===== src/rtl/id_hazard_scoreboard.sv =====
// Decode-stage issue control: per-register pending-write counters stall RAW/WAW hazards.
// Latency: 1 cycle from ID acceptance to ex_valid_o, through a registered valid/ready stage.
// Backpressure: id_ready_o drops on hazard, flush, or a full EX register that execute is not taking.
module id_hazard_scoreboard #(
    parameter int CNT_W = 2,
    parameter int NREGS = 32
) (
    input  logic        clk,
    input  logic        rstn_i,
    input  logic        flush_i,
    input  logic        id_valid_i,
    output logic        id_ready_o,
    input  logic [4:0]  rs1_i,
    input  logic        rs1_used_i,
    input  logic [4:0]  rs2_i,
    input  logic        rs2_used_i,
    input  logic [4:0]  rd_i,
    input  logic        rd_wr_i,
    input  logic [31:0] imm_i,
    output logic        ex_valid_o,
    input  logic        ex_ready_i,
    output logic [4:0]  ex_rs1_o,
    output logic [4:0]  ex_rs2_o,
    output logic [4:0]  ex_rd_o,
    output logic        ex_rd_wr_o,
    output logic [31:0] ex_imm_o,
    input  logic        wb_valid_i,
    input  logic [4:0]  wb_rd_i,
    output logic        busy_o,
    output logic        err_o
);

    localparam logic [CNT_W-1:0] CNT_MAX = '1;

    typedef struct packed {
        logic [4:0]  rs1;
        logic [4:0]  rs2;
        logic [4:0]  rd;
        logic        rd_wr;
        logic [31:0] imm;
    } ex_dat_t;

    logic [CNT_W-1:0] cnt_q [NREGS];
    logic [CNT_W-1:0] cnt_d [NREGS];
    ex_dat_t          ex_dat_q, ex_dat_d;
    logic             ex_vld_q, ex_vld_d;
    logic             err_q, err_d;

    logic [CNT_W-1:0] cnt_rs1, cnt_rs2, cnt_rd, cnt_wb;
    logic             raw_hzd, waw_hzd, hazard;
    logic             issue, wb_act, wb_orphan;
    logic [NREGS-1:0] inc_vec, dec_vec;
    logic             busy;

    assign cnt_rs1 = cnt_q[rs1_i];
    assign cnt_rs2 = cnt_q[rs2_i];
    assign cnt_rd  = cnt_q[rd_i];
    assign cnt_wb  = cnt_q[wb_rd_i];

    // Hazards look only at registered counts; a same-cycle writeback does not unblock.
    assign raw_hzd = (rs1_used_i && (rs1_i != 5'd0) && (cnt_rs1 != '0))
                   || (rs2_used_i && (rs2_i != 5'd0) && (cnt_rs2 != '0));
    assign waw_hzd = rd_wr_i && (rd_i != 5'd0) && (cnt_rd == CNT_MAX);
    assign hazard  = raw_hzd || waw_hzd;

    assign id_ready_o = !flush_i && !hazard && (!ex_vld_q || ex_ready_i);
    assign issue      = id_valid_i && id_ready_o;
    assign wb_act     = wb_valid_i && !flush_i && (wb_rd_i != 5'd0);

    // A writeback with nothing pending is only legal if an issue to that register lands this cycle.
    assign wb_orphan = wb_act && (cnt_wb == '0)
                     && !(issue && rd_wr_i && (rd_i == wb_rd_i));

    assign inc_vec = (issue && rd_wr_i) ? ((NREGS'(1) << rd_i) & ~NREGS'(1)) : '0;
    assign dec_vec = wb_act ? ((NREGS'(1) << wb_rd_i) & ~NREGS'(1)) : '0;

    always_comb begin
        for (int r = 0; r < NREGS; r++) begin
            cnt_d[r] = cnt_q[r];
            if (flush_i) begin
                cnt_d[r] = '0;
            end else if (inc_vec[r] && !dec_vec[r]) begin
                cnt_d[r] = cnt_q[r] + CNT_W'(1);
            end else if (dec_vec[r] && !inc_vec[r] && (cnt_q[r] != '0)) begin
                cnt_d[r] = cnt_q[r] - CNT_W'(1);
            end
        end
        cnt_d[0] = '0;
    end

    always_comb begin
        ex_vld_d = ex_vld_q;
        ex_dat_d = ex_dat_q;
        if (flush_i) begin
            ex_vld_d = 1'b0;
        end else if (issue) begin
            ex_vld_d       = 1'b1;
            ex_dat_d.rs1   = rs1_i;
            ex_dat_d.rs2   = rs2_i;
            ex_dat_d.rd    = rd_i;
            ex_dat_d.rd_wr = rd_wr_i;
            ex_dat_d.imm   = imm_i;
        end else if (ex_ready_i) begin
            ex_vld_d = 1'b0;
        end
    end

    assign err_d = err_q || wb_orphan;

    always_comb begin
        busy = 1'b0;
        for (int r = 0; r < NREGS; r++) begin
            busy = busy || (cnt_q[r] != '0);
        end
    end

    always_ff @(posedge clk or negedge rstn_i) begin
        if (!rstn_i) begin
            for (int r = 0; r < NREGS; r++) begin
                cnt_q[r] <= '0;
            end
            ex_vld_q <= 1'b0;
            ex_dat_q <= '0;
            err_q    <= 1'b0;
        end else begin
            for (int r = 0; r < NREGS; r++) begin
                cnt_q[r] <= cnt_d[r];
            end
            ex_vld_q <= ex_vld_d;
            ex_dat_q <= ex_dat_d;
            err_q    <= err_d;
        end
    end

    assign ex_valid_o = ex_vld_q;
    assign ex_rs1_o   = ex_dat_q.rs1;
    assign ex_rs2_o   = ex_dat_q.rs2;
    assign ex_rd_o    = ex_dat_q.rd;
    assign ex_rd_wr_o = ex_dat_q.rd_wr;
    assign ex_imm_o   = ex_dat_q.imm;
    assign busy_o     = busy;
    assign err_o      = err_q;

endmodule


===== config.mk =====
export PLATFORM = ihp-sg13g2
export DESIGN_NAME = id_hazard_scoreboard
export DESIGN_NICKNAME = d
export VERILOG_FILES = /design/src/rtl/id_hazard_scoreboard.sv
export SDC_FILE = /design/constraint.sdc
export NUM_CORES = 1
export LEC_CHECK = 0
export BUFFER_PORTS_ARGS = -buffer_cell sg13g2_buf_1
export CORE_ASPECT_RATIO = 0.9
export CORE_MARGIN = 18
export CORE_UTILIZATION = 45
export CTS_BUF_LIST = sg13g2_buf_2
export CTS_CLUSTER_SIZE = 6
export DETAILED_ROUTE_END_ITERATION = 12
export PLACE_DENSITY_LB_ADDON = 0.15
export SYNTH_ARGS = -nofsm -noshare
export SYNTH_HDL_FRONTEND = slang
export SYNTH_SLANG_ARGS = --single-unit

===== constraint.sdc =====
create_clock -name clk -period 2.15 [get_ports clk]
set_clock_uncertainty 0.1 [all_clocks]
set_input_delay 0.215 -clock clk [delete_from_list [all_inputs] [get_ports clk]]
set_output_delay 0.215 -clock clk [all_outputs]
set_load 0.1 [all_outputs]

==> results of run 1 <==
[cell families (layout without fill, tap and decap cells)]
logic type	after synthesis	in the layout	synth area share, %
AO/OA/AOI/OAI	170	170	11.3
AND/OR/NAND/NOR	432	432	28.4
buffers and inverters	133	404	9.83
XOR/XNOR	20	20	1.95
multiplexers	78	78	11.6
flip-flops	112	112	36.8
[metrics by stage]
stage	cells	TNS (ns)
after detailed placement	1125	-7.04
after global placement	1125	-2.96
after global routing	1216	-0.584
after floorplan	945	0
final	1216	-0.0169
after CTS	1194	-0.0738
[state kept, by name, summed over array words and instances (netlist names)]
register,cells
ex_valid_o,1
err_o,1
ex_rd_wr_o,1
cnt_q,62
ex_rs2_o,5
ex_rs1_o,5
ex_imm_o,32
ex_rd_o,5
[how the worst max path moves through the flow]
stage          depth (start not counted)    endpoint
6_report                               9  id_ready_o
5_1_grt                                9  id_ready_o
4_1_cts                               10  id_ready_o
3_5_place_dp                          13   cnt_q[24]
3_3_place_gp                          13   cnt_q[24]
2_1_floorplan                         13   cnt_q[42]
[Yosys cell counts, types with 4 or more instances]
cell type / n / share of area (%)
sg13g2_nor3_2: 27 / 3.0
sg13g2_buf_2: 17 / 1.0
sg13g2_xnor2_1: 16 / 1.6
sg13g2_xor2_1: 4 / 0.39
sg13g2_nand2_1: 57 / 2.8
sg13g2_buf_4: 20 / 1.9
sg13g2_or3_1: 9 / 0.77
sg13g2_nand3b_1: 17 / 1.4
sg13g2_nor2_2: 13 / 0.95
sg13g2_nor2_1: 80 / 3.9
sg13g2_mux4_1: 16 / 4.1
sg13g2_a21oi_1: 71 / 4.3
sg13g2_buf_8: 17 / 2.7
sg13g2_a221oi_1: 19 / 1.9
sg13g2_nor4_1: 12 / 0.88
sg13g2_mux2_1: 62 / 7.6
sg13g2_and2_1: 30 / 1.8
sg13g2_nand2b_1: 30 / 1.8
sg13g2_o21ai_1: 68 / 4.1
sg13g2_nor2b_1: 22 / 1.3
sg13g2_dfrbpq_1: 112 / 37
sg13g2_inv_1: 38 / 1.4
sg13g2_nand3_1: 32 / 1.9
sg13g2_buf_1: 38 / 1.9
sg13g2_or2_1: 17 / 1.0
sg13g2_a21o_1: 4 / 0.34
sg13g2_and3_1: 10 / 0.85
sg13g2_a22oi_1: 5 / 0.36
sg13g2_nor3_1: 39 / 2.4
sg13g2_nand4_1: 21 / 1.5
sg13g2_nor4_2: 10 / 1.5
[worst max-delay path: cells and delay by family (launching register included)]
kind | cells | cell delay, ns
DFF | 1 | 0.27
AOI/OAI and AO/OA | 2 | 0.28
buffers and inverters | 3 | 0.34
and+or+nand+nor | 4 | 0.60
[metal layers]
layer / GRT usage (%) / vias up / part of all wire, % / routed length (um)
Metal5: 0.0733 / - / 0.027 / 10
Metal4: 0.00937 / 2 / 2.9 / 1070
Metal3: 17.9 / 181 / 49 / 18000
Metal2: 22.8 / 3578 / 48 / 17400
Metal1: - / 3947 / - / -
[power groups by stage]
stage	Combinational (uW)	Sequential [uW]	Clock, uW
5_1_grt	1820	3210	687
3_3_place_gp	1650	3270	0
6_report	1740	3200	600
2_1_floorplan	430	4160	0
4_1_cts	1710	3200	621
3_5_place_dp	1660	3270	0
[timing repair]
item                       in CTS  in global routing
hold endpoints to repair       35                  5
hold buffers                   35                  5
gates resized for setup        15                 41
pin swaps                      12                 37
setup buffers                  17                 22
setup endpoints to repair      53                102
[final cells by class]
cell class | count | share of cell area [%]
multi-input cells | 700 | 46.3
inverters | 38 | 1.20
flip-flops and latches | 112 | 31.9
repair buffers | 349 | 19.7
clock buffers | 17 | 0.893
==> results.cfg, run 1 <==
[synth]
ys.flop_type = sg13g2_dfrbpq_1
synth.cell_area_um2 = 14900
net_count_of_the_mapped_netlist = 1006
synth.lib_cells_used.distinct = 38
ys.warnings.count = 1
ys_seq_area_share_pct = 36.8
number_of_storage_elements_in_the_synthesis_netlist = 112
post_synth_inst_count = 945
postSynthAreaPerCell_um2 = 15.8

[timing]
worst_slack_ns = -0.0169
max_freq_ghz = 0.461
timing.slew.headroom_pct = 82.3
final.period_utilization_pct = 101
worst-slew-pin-transition_ns = 0.443
rsz0062_at_grt = true
pins_over_their_fanout_limit = 1
final_max_slew_viols = 0
final.min_clock_period_ns = 2.17
worst_hold_slack_ns = 0.0995
timing.final.setup_violations = 1
hold_violations = 0

[die]
chipHeight_um = 209
floorplan.io_pins = 113
taps = 0
num_rows = 45
floorplan.core_area_um2 = 32600
floorplan.initialDensity_pct = 45.7
die-area_um2 = 47500
chipWidth_um = 228

[power_and_ir_drop]
power.density_cell_area_nw_per_um2 = 321
total_power_uw = 5540
power_frac_seq_pct = 57.7
p_sw_uw = 1820
p_int_uw = 3720
p_leak_uw = 1.04
netSwitchingFraction_pct = 32.8
max-vdd-ir-drop_mv = 5.95
share_comb_of_total_power_pct = 31.5
power.clock.fraction_pct = 10.8

[clock_network]
clock_path_buffers = 2
clock_tree.root_cell = sg13g2_buf_2
clock_tree.htree_level_count = 4
tritoncts_clock_tree = built
cts-buffers-inserted = 17
clock_latency_ns = 0.37
worst_setup_hold_path_clk_slew_ns = 0.10
clkSinkCount = 112

[critical_path]
timing.critical_path.to_type = output pin
worst_setup_path_start_kind = flop
critical_path_peak_fanout = 6
critical_path_class = reg2out
cp_slowest_stage_delay_ns = 0.27
worst_setup_path_startpoint = cnt_q[30]
crit_path_frequent_cell = sg13g2_nand4_1
worst_r2r_path_depth = 14
rr_endpoint = cnt_q[31]
arrival_time_worst_endpoint_ns = 1.85
timing.critical_path.slowest_stage_cell = sg13g2_dfrbpq_1
timing.rr.start = cnt_q[1]
r2r_setup_slack_ns = 0.06
path_cells = nor2_2, a22oi_1, nand4_1, nand4_1, buf_2, a221oi_1, buf_1, and4_2, buf_16
required_arrival_time_at_the_worst_endpoint_ns = 1.84

[detailed_routing]
ant_nets = 0
detail_route.drc_violations = 0
routed-via-count = 7708
drt_first_iter_violations = 422
drt_first_pass_iters = 4
vias_per_cell = 6.34
totalWireLength_mm = 36.5
wire_per_inst_um = 30.0

[outcome]
run_status = finished, violations left
violations = max-fanout violations, negative setup slack

[global_routing]
grt_usage_pct = 10.1
vias_in_the_first_global_route = 7890
grt_antenna_before_repair = 0
grt_max_degree = 17
grt_first_pass_wirelength_mm = 54.3
overflow = 0

[finish]
layout.core_utilization_pct = 53.0
syn_to_final_growth_pct = 15.9
num_antenna_cells = 0
multi_input_comb_area_um2 = 8000
layout_commonest_cell = sg13g2_buf_1
nets = 1279
highest_count_cells_in_the_layout_ignoring_fill_and_taps = 262 x sg13g2_buf_1, 98 x sg13g2_dfrbpq_1, 72 x sg13g2_nor2_1
drive_above_1_share_pct = 12.1
finished_layout_cell_area_um2 = 17300
fillers = 1886
area.sequential_um2 = 5510

[placement]
place_hpwl_mm = 28.5
setup_slack_placement_ns = -0.135
routabilityCongestion = 0.507
place_area_um2 = 15900
placement.io_buffers = 112

[job]
cap_viol_max_count = 0

[min_path]
holdCritPathClass = in2reg
hold_path.startpoint = flush_i
holdPathStages = 3
min_delay_worst_endpoint = cnt_q[19]
No activity file was read; power rests on OpenSTA's default activity.
==> run 2, diff against run 1 <==
Settings changed: CORE_UTILIZATION 45 to 55, SKIP_CTS_REPAIR_TIMING set to 1.
==> run 2 against run 1 <==
Compared with the run above: sequential share of layout area up 0.53 points; sequential cell count unchanged; the run ends with max-fanout violations unresolved; critical endpoint is now cnt_q[3]; cell area down 1.2%; largest cell class unchanged.
==> results.cfg, run 2 (synthesized netlist as in run 1, its figures left out) <==
[global_routing]
grt.metal3_usage_pct = 19.5
grt_max_degree = 17
busiest_layer = Metal2
grt_first_pass_wirelength_mm = 50.8
grt_antenna_before_repair = 0
groute.layer.metal2.usage_pct = 25.2
vias_in_the_first_global_route = 7428
grt_usage_pct = 11.1
overflow = 0
global_route.usage.metal4_pct = 0.259

[detailed_routing]
vias_per_cell = 6.50
detail_route.drc_violations = 0
ant_nets = 0
routed-via-count = 7888
totalWireLength_mm = 35.6
wire_per_inst_um = 29.3
drt_first_iter_violations = 601
drt_first_pass_iters = 5

[die]
floorplan.io_pins = 113
taps = 0
floorplan.initialDensity_pct = 55.6
floorplan.core_area_um2 = 26800
die-area_um2 = 40300
num_rows = 41
chipWidth_um = 209
chipHeight_um = 192

[placement]
post-place-cells = 1102
place_hpwl_mm = 27.5
setup_slack_placement_ns = -0.00881
routabilityCongestion = 0.557
placement.io_buffers = 112

[timing]
max_freq_ghz = 0.470
fin_setup_tns_ns = 0
final.period_utilization_pct = 98.9
timing.slew.headroom_pct = 81.5
worst-slew-pin-transition_ns = 0.465
hold_violations = 0
rsz0062_at_grt = true
final_max_slew_viols = 0
pins_over_their_fanout_limit = 1
final.min_clock_period_ns = 2.13
timing.final.setup_violations = 0
worst_slack_ns = 0.0233

[critical_path]
worst_setup_path_start_kind = flop
path_cells = buf_1, buf_1, buf_1, buf_1, buf_1, buf_1, buf_1, buf_1, buf_1, buf_1, buf_1, buf_1, buf_1, buf_1, buf_1, buf_1, buf_1, buf_1, buf_1, buf_1, buf_1, inv_1, a221oi_1
buffers_inverters_on_critical_path = 22
critical_path_class = reg2reg
timing.critical_path.slowest_stage_cell = sg13g2_dfrbpq_2
crit_path_frequent_cell = sg13g2_buf_1
required_arrival_time_at_the_worst_endpoint_ns = 2.27
cp_slowest_stage_delay_ns = 0.24
r2r_setup_slack_ns = 0.02
timing.critical_path.to_type = flop
arrival_time_worst_endpoint_ns = 2.25
critical_path.top_delay_family = buffers and inverters
critical_path_peak_fanout = 5

[finish]
highest_count_cells_in_the_layout_ignoring_fill_and_taps = 275 x sg13g2_buf_1, 84 x sg13g2_dfrbpq_1, 71 x sg13g2_a21oi_1
drive_above_1_share_pct = 12.5
syn_to_final_growth_pct = 14.6
largest_register_ffs = 62
finish.cell_count_without_fillers = 1214
num_antenna_cells = 0
nets = 1277
layout_commonest_cell = sg13g2_buf_1
max_flop_register = cnt_q

[power_and_ir_drop]
p_leak_uw = 0.699
power.density_cell_area_nw_per_um2 = 321
max-vdd-ir-drop_mv = 5.30

[clock_network]
tritoncts_clock_tree = built
clock_tree.htree_level_count = 4
clock_tree.root_cell = sg13g2_buf_2
clkSinkCount = 112
clock_path_buffers = 2
cts-buffers-inserted = 17
worst_setup_hold_path_clk_slew_ns = 0.08
clock_latency_ns = 0.38

[outcome]
run_status = finished, violations left
violations = max-fanout violations

[min_path]
holdCritPathClass = in2reg

[job]
cap_viol_max_count = 0
[run 2: per-layer routing]
metal,up-vias,routed length (um),part of all wire (%)
Metal1,3938,-,-
Metal2,3614,16600,47
Metal4,14,2030,5.7
Metal3,322,16900,47
Metal5,-,154,0.43
[run 2: path summary, 6_finish.rpt]
check | cells after the start | to | start
min in group asynchronous | 2 | ex_imm_o[15] | rstn_i
worst min register to register | 1 | err_o | err_o
worst max-delay path | 23 | cnt_q[3] | cnt_q[2]
worst max register to register | 23 | cnt_q[3] | cnt_q[2]
worst min-delay path | 2 | ex_rs1_o[2] | rs1_i[2]
max in group asynchronous | 4 | ex_valid_o | rstn_i
[run 2: metrics by stage]
step                hold slack, ns  utilization, %  power, uW  area [um2]
detailed placement           0.173            58.7       4910       15700
global placement             0.172            58.7       4900       15700
CTS                        -0.0993            59.3       5450       15900
floorplan                    0.194               -       4590       14900
global route               0.00688            63.7       5640       17100
finish                      0.0707            63.7       5480       17100
[run 2: layout make-up]
| type | instances | area, um2 |
|---|---|---|
| clock buffers | 17 | 154 |
| flip-flops and latches | 112 | 5540 |
| repair buffers | 347 | 3150 |
| fillers | 1379 | 9710 |
| inverters | 38 | 207 |
| multi-input cells | 700 | 8020 |
[run 2: power by group]
group          internal (uW)  switching (uW)
clock                    156             419
combinational            420            1280
sequential              3120            84.8
==> run 3, diff against run 2 <==
Settings changed: CORE_MARGIN 18 to 20, CTS_CLUSTER_DIAMETER set to 150, HOLD_SLACK_MARGIN set to 0.08.
==> run 3 against run 2 <==
Compared with the run above: the run ends with max-fanout violations, negative setup slack unresolved; critical path depth shrank 13; largest power group unchanged; utilization increased by 1.6 points; power increased by 0.55%; highest routed layer unchanged; hold slack improved by 0.059 ns; setup slack worse by 0.091 ns; via count rose by 0.35%; routed wire length grew 0.99%.
==> results.cfg, run 3 (synthesized netlist as in run 1, its figures left out) <==
[placement]
place_hpwl_mm = 28.0
post-place-cells = 1124
routabilityCongestion = 0.530
placement.io_buffers = 112
setup_slack_placement_ns = -0.0516

[outcome]
run_status = finished, violations left
violations = max-fanout violations, negative setup slack

[finish]
nets = 1273
largest_register_ffs = 62
layout_commonest_cell = sg13g2_buf_1
max_flop_register = cnt_q
layout.core_utilization_pct = 65.4
finish.cell_count_without_fillers = 1210
highest_count_cells_in_the_layout_ignoring_fill_and_taps = 262 x sg13g2_buf_1, 97 x sg13g2_dfrbpq_1, 74 x sg13g2_nor2_1
fillers = 1329
num_antenna_cells = 0
syn_to_final_growth_pct = 14.9
drive_above_1_share_pct = 11.2

[die]
chipWidth_um = 213
chipHeight_um = 196
num_rows = 40
taps = 0
floorplan.io_pins = 113
floorplan.core_area_um2 = 26200
die-area_um2 = 41900
floorplan.initialDensity_pct = 56.9

[timing]
final.min_clock_period_ns = 2.22
hold_violations = 0
worst_slack_ns = -0.0676
timing.final.setup_violations = 1
pins_over_their_fanout_limit = 1
worst_hold_slack_ns = 0.129
final_max_slew_viols = 0
rsz0062_at_grt = true
max_freq_ghz = 0.451
timing.slew.headroom_pct = 81.2
worst-slew-pin-transition_ns = 0.471
final.period_utilization_pct = 103

[clock_network]
tritoncts_clock_tree = built
clock_path_buffers = 2
clock_latency_ns = 0.39
clkSinkCount = 112
clock_tree.root_cell = sg13g2_buf_2
clock_tree.htree_level_count = 4
cts-buffers-inserted = 17
worst_setup_hold_path_clk_slew_ns = 0.09

[global_routing]
grt_first_pass_wirelength_mm = 50.9
grt_usage_pct = 10.7
grt_max_degree = 17
grt_antenna_before_repair = 0
vias_in_the_first_global_route = 7401
overflow = 0

[job]
cap_viol_max_count = 0

[min_path]
holdCritPathClass = in2reg

[critical_path]
critical_path_class = reg2out
arrival_time_worst_endpoint_ns = 1.90
timing.critical_path.to_type = output pin
critical_path_peak_fanout = 3
required_arrival_time_at_the_worst_endpoint_ns = 1.84
r2r_setup_slack_ns = 0.09
worst_setup_path_start_kind = flop

[detailed_routing]
detail_route.drc_violations = 0
ant_nets = 0
drt_first_pass_iters = 5
metal4_wirelength_mm = 1.55
drt_first_iter_violations = 492
detail_route.wirelength.metal2_mm = 17.1
routed-via-count = 7916
wire_per_inst_um = 29.7
totalWireLength_mm = 36.0
vias_per_cell = 6.54
wl_metal3_mm = 17.3

[power_and_ir_drop]
p_leak_uw = 0.661
max-vdd-ir-drop_mv = 5.56
power.density_cell_area_nw_per_um2 = 322
total_power_uw = 5510
run 3: cell count changes in the layout (fill, tap and decap cells not counted), sizes merged:
| cell | before | now |
|---|---|---|
| buf | 326 | 317 |
| dlygate4sd3 | 38 | 43 |
run 3: power by group:
part | internal (uW) | total (uW) | switching [uW]
Combinational | 432 | 1730 | 1300
Clock | 156 | 577 | 421
Sequential | 3120 | 3200 | 86.1
run 3: stage by stage:
stage	setup TNS [ns]	cell area, um2
detailed placement	-1.06	16000
CTS	-0.228	16100
finish	-0.0676	17100
floorplan	0	14900
global placement	-0.0233	16000
global route	-0.219	17100
run 3: area by class of cell:
class | instances | area, um2 | area share (%)
clock buffer | 17 | 154 | 0.901
multi-input combinational | 700 | 7990 | 46.6
inverter | 38 | 207 | 1.21
sequential | 112 | 5510 | 32.2
timing repair buffer | 343 | 3260 | 19.1
run 3: critical path, stage by stage, from the launching register on:
cell and delay [ns]:
sg13g2_dfrbpq_1 0.21, sg13g2_nor2_2 0.07, sg13g2_buf_2 0.11, sg13g2_a21oi_2 0.06, sg13g2_o21ai_1 0.11, sg13g2_nand4_1 0.19, sg13g2_buf_2 0.13, sg13g2_a221oi_1 0.21
sg13g2_buf_1 0.12, sg13g2_and4_2 0.21, sg13g2_buf_16 0.11
run 3: final timing paths:
| check | cells past startpoint | end | startpoint |
|---|---|---|---|
| setup / recovery | 10 | id_ready_o | cnt_q[9] |
| hold / removal | 3 | ex_valid_o | flush_i |
| setup reg to reg | 12 | cnt_q[19] | cnt_q[49] |
| hold reg to reg | 2 | ex_rd_o[1] | ex_rd_o[1] |
| max in group asynchronous | 5 | cnt_q[19] | rstn_i |
| min in group asynchronous | 2 | ex_imm_o[3] | rstn_i |
run 3: per-layer routing:
metal / up-vias / share of wire [%] / track usage (%)
Metal4: 6 / 4.3 / 0.0105
Metal5: - / 0.16 / 0
Metal1: 3939 / - / -
Metal2: 3693 / 47 / 23.9
Metal3: 278 / 48 / 19.3
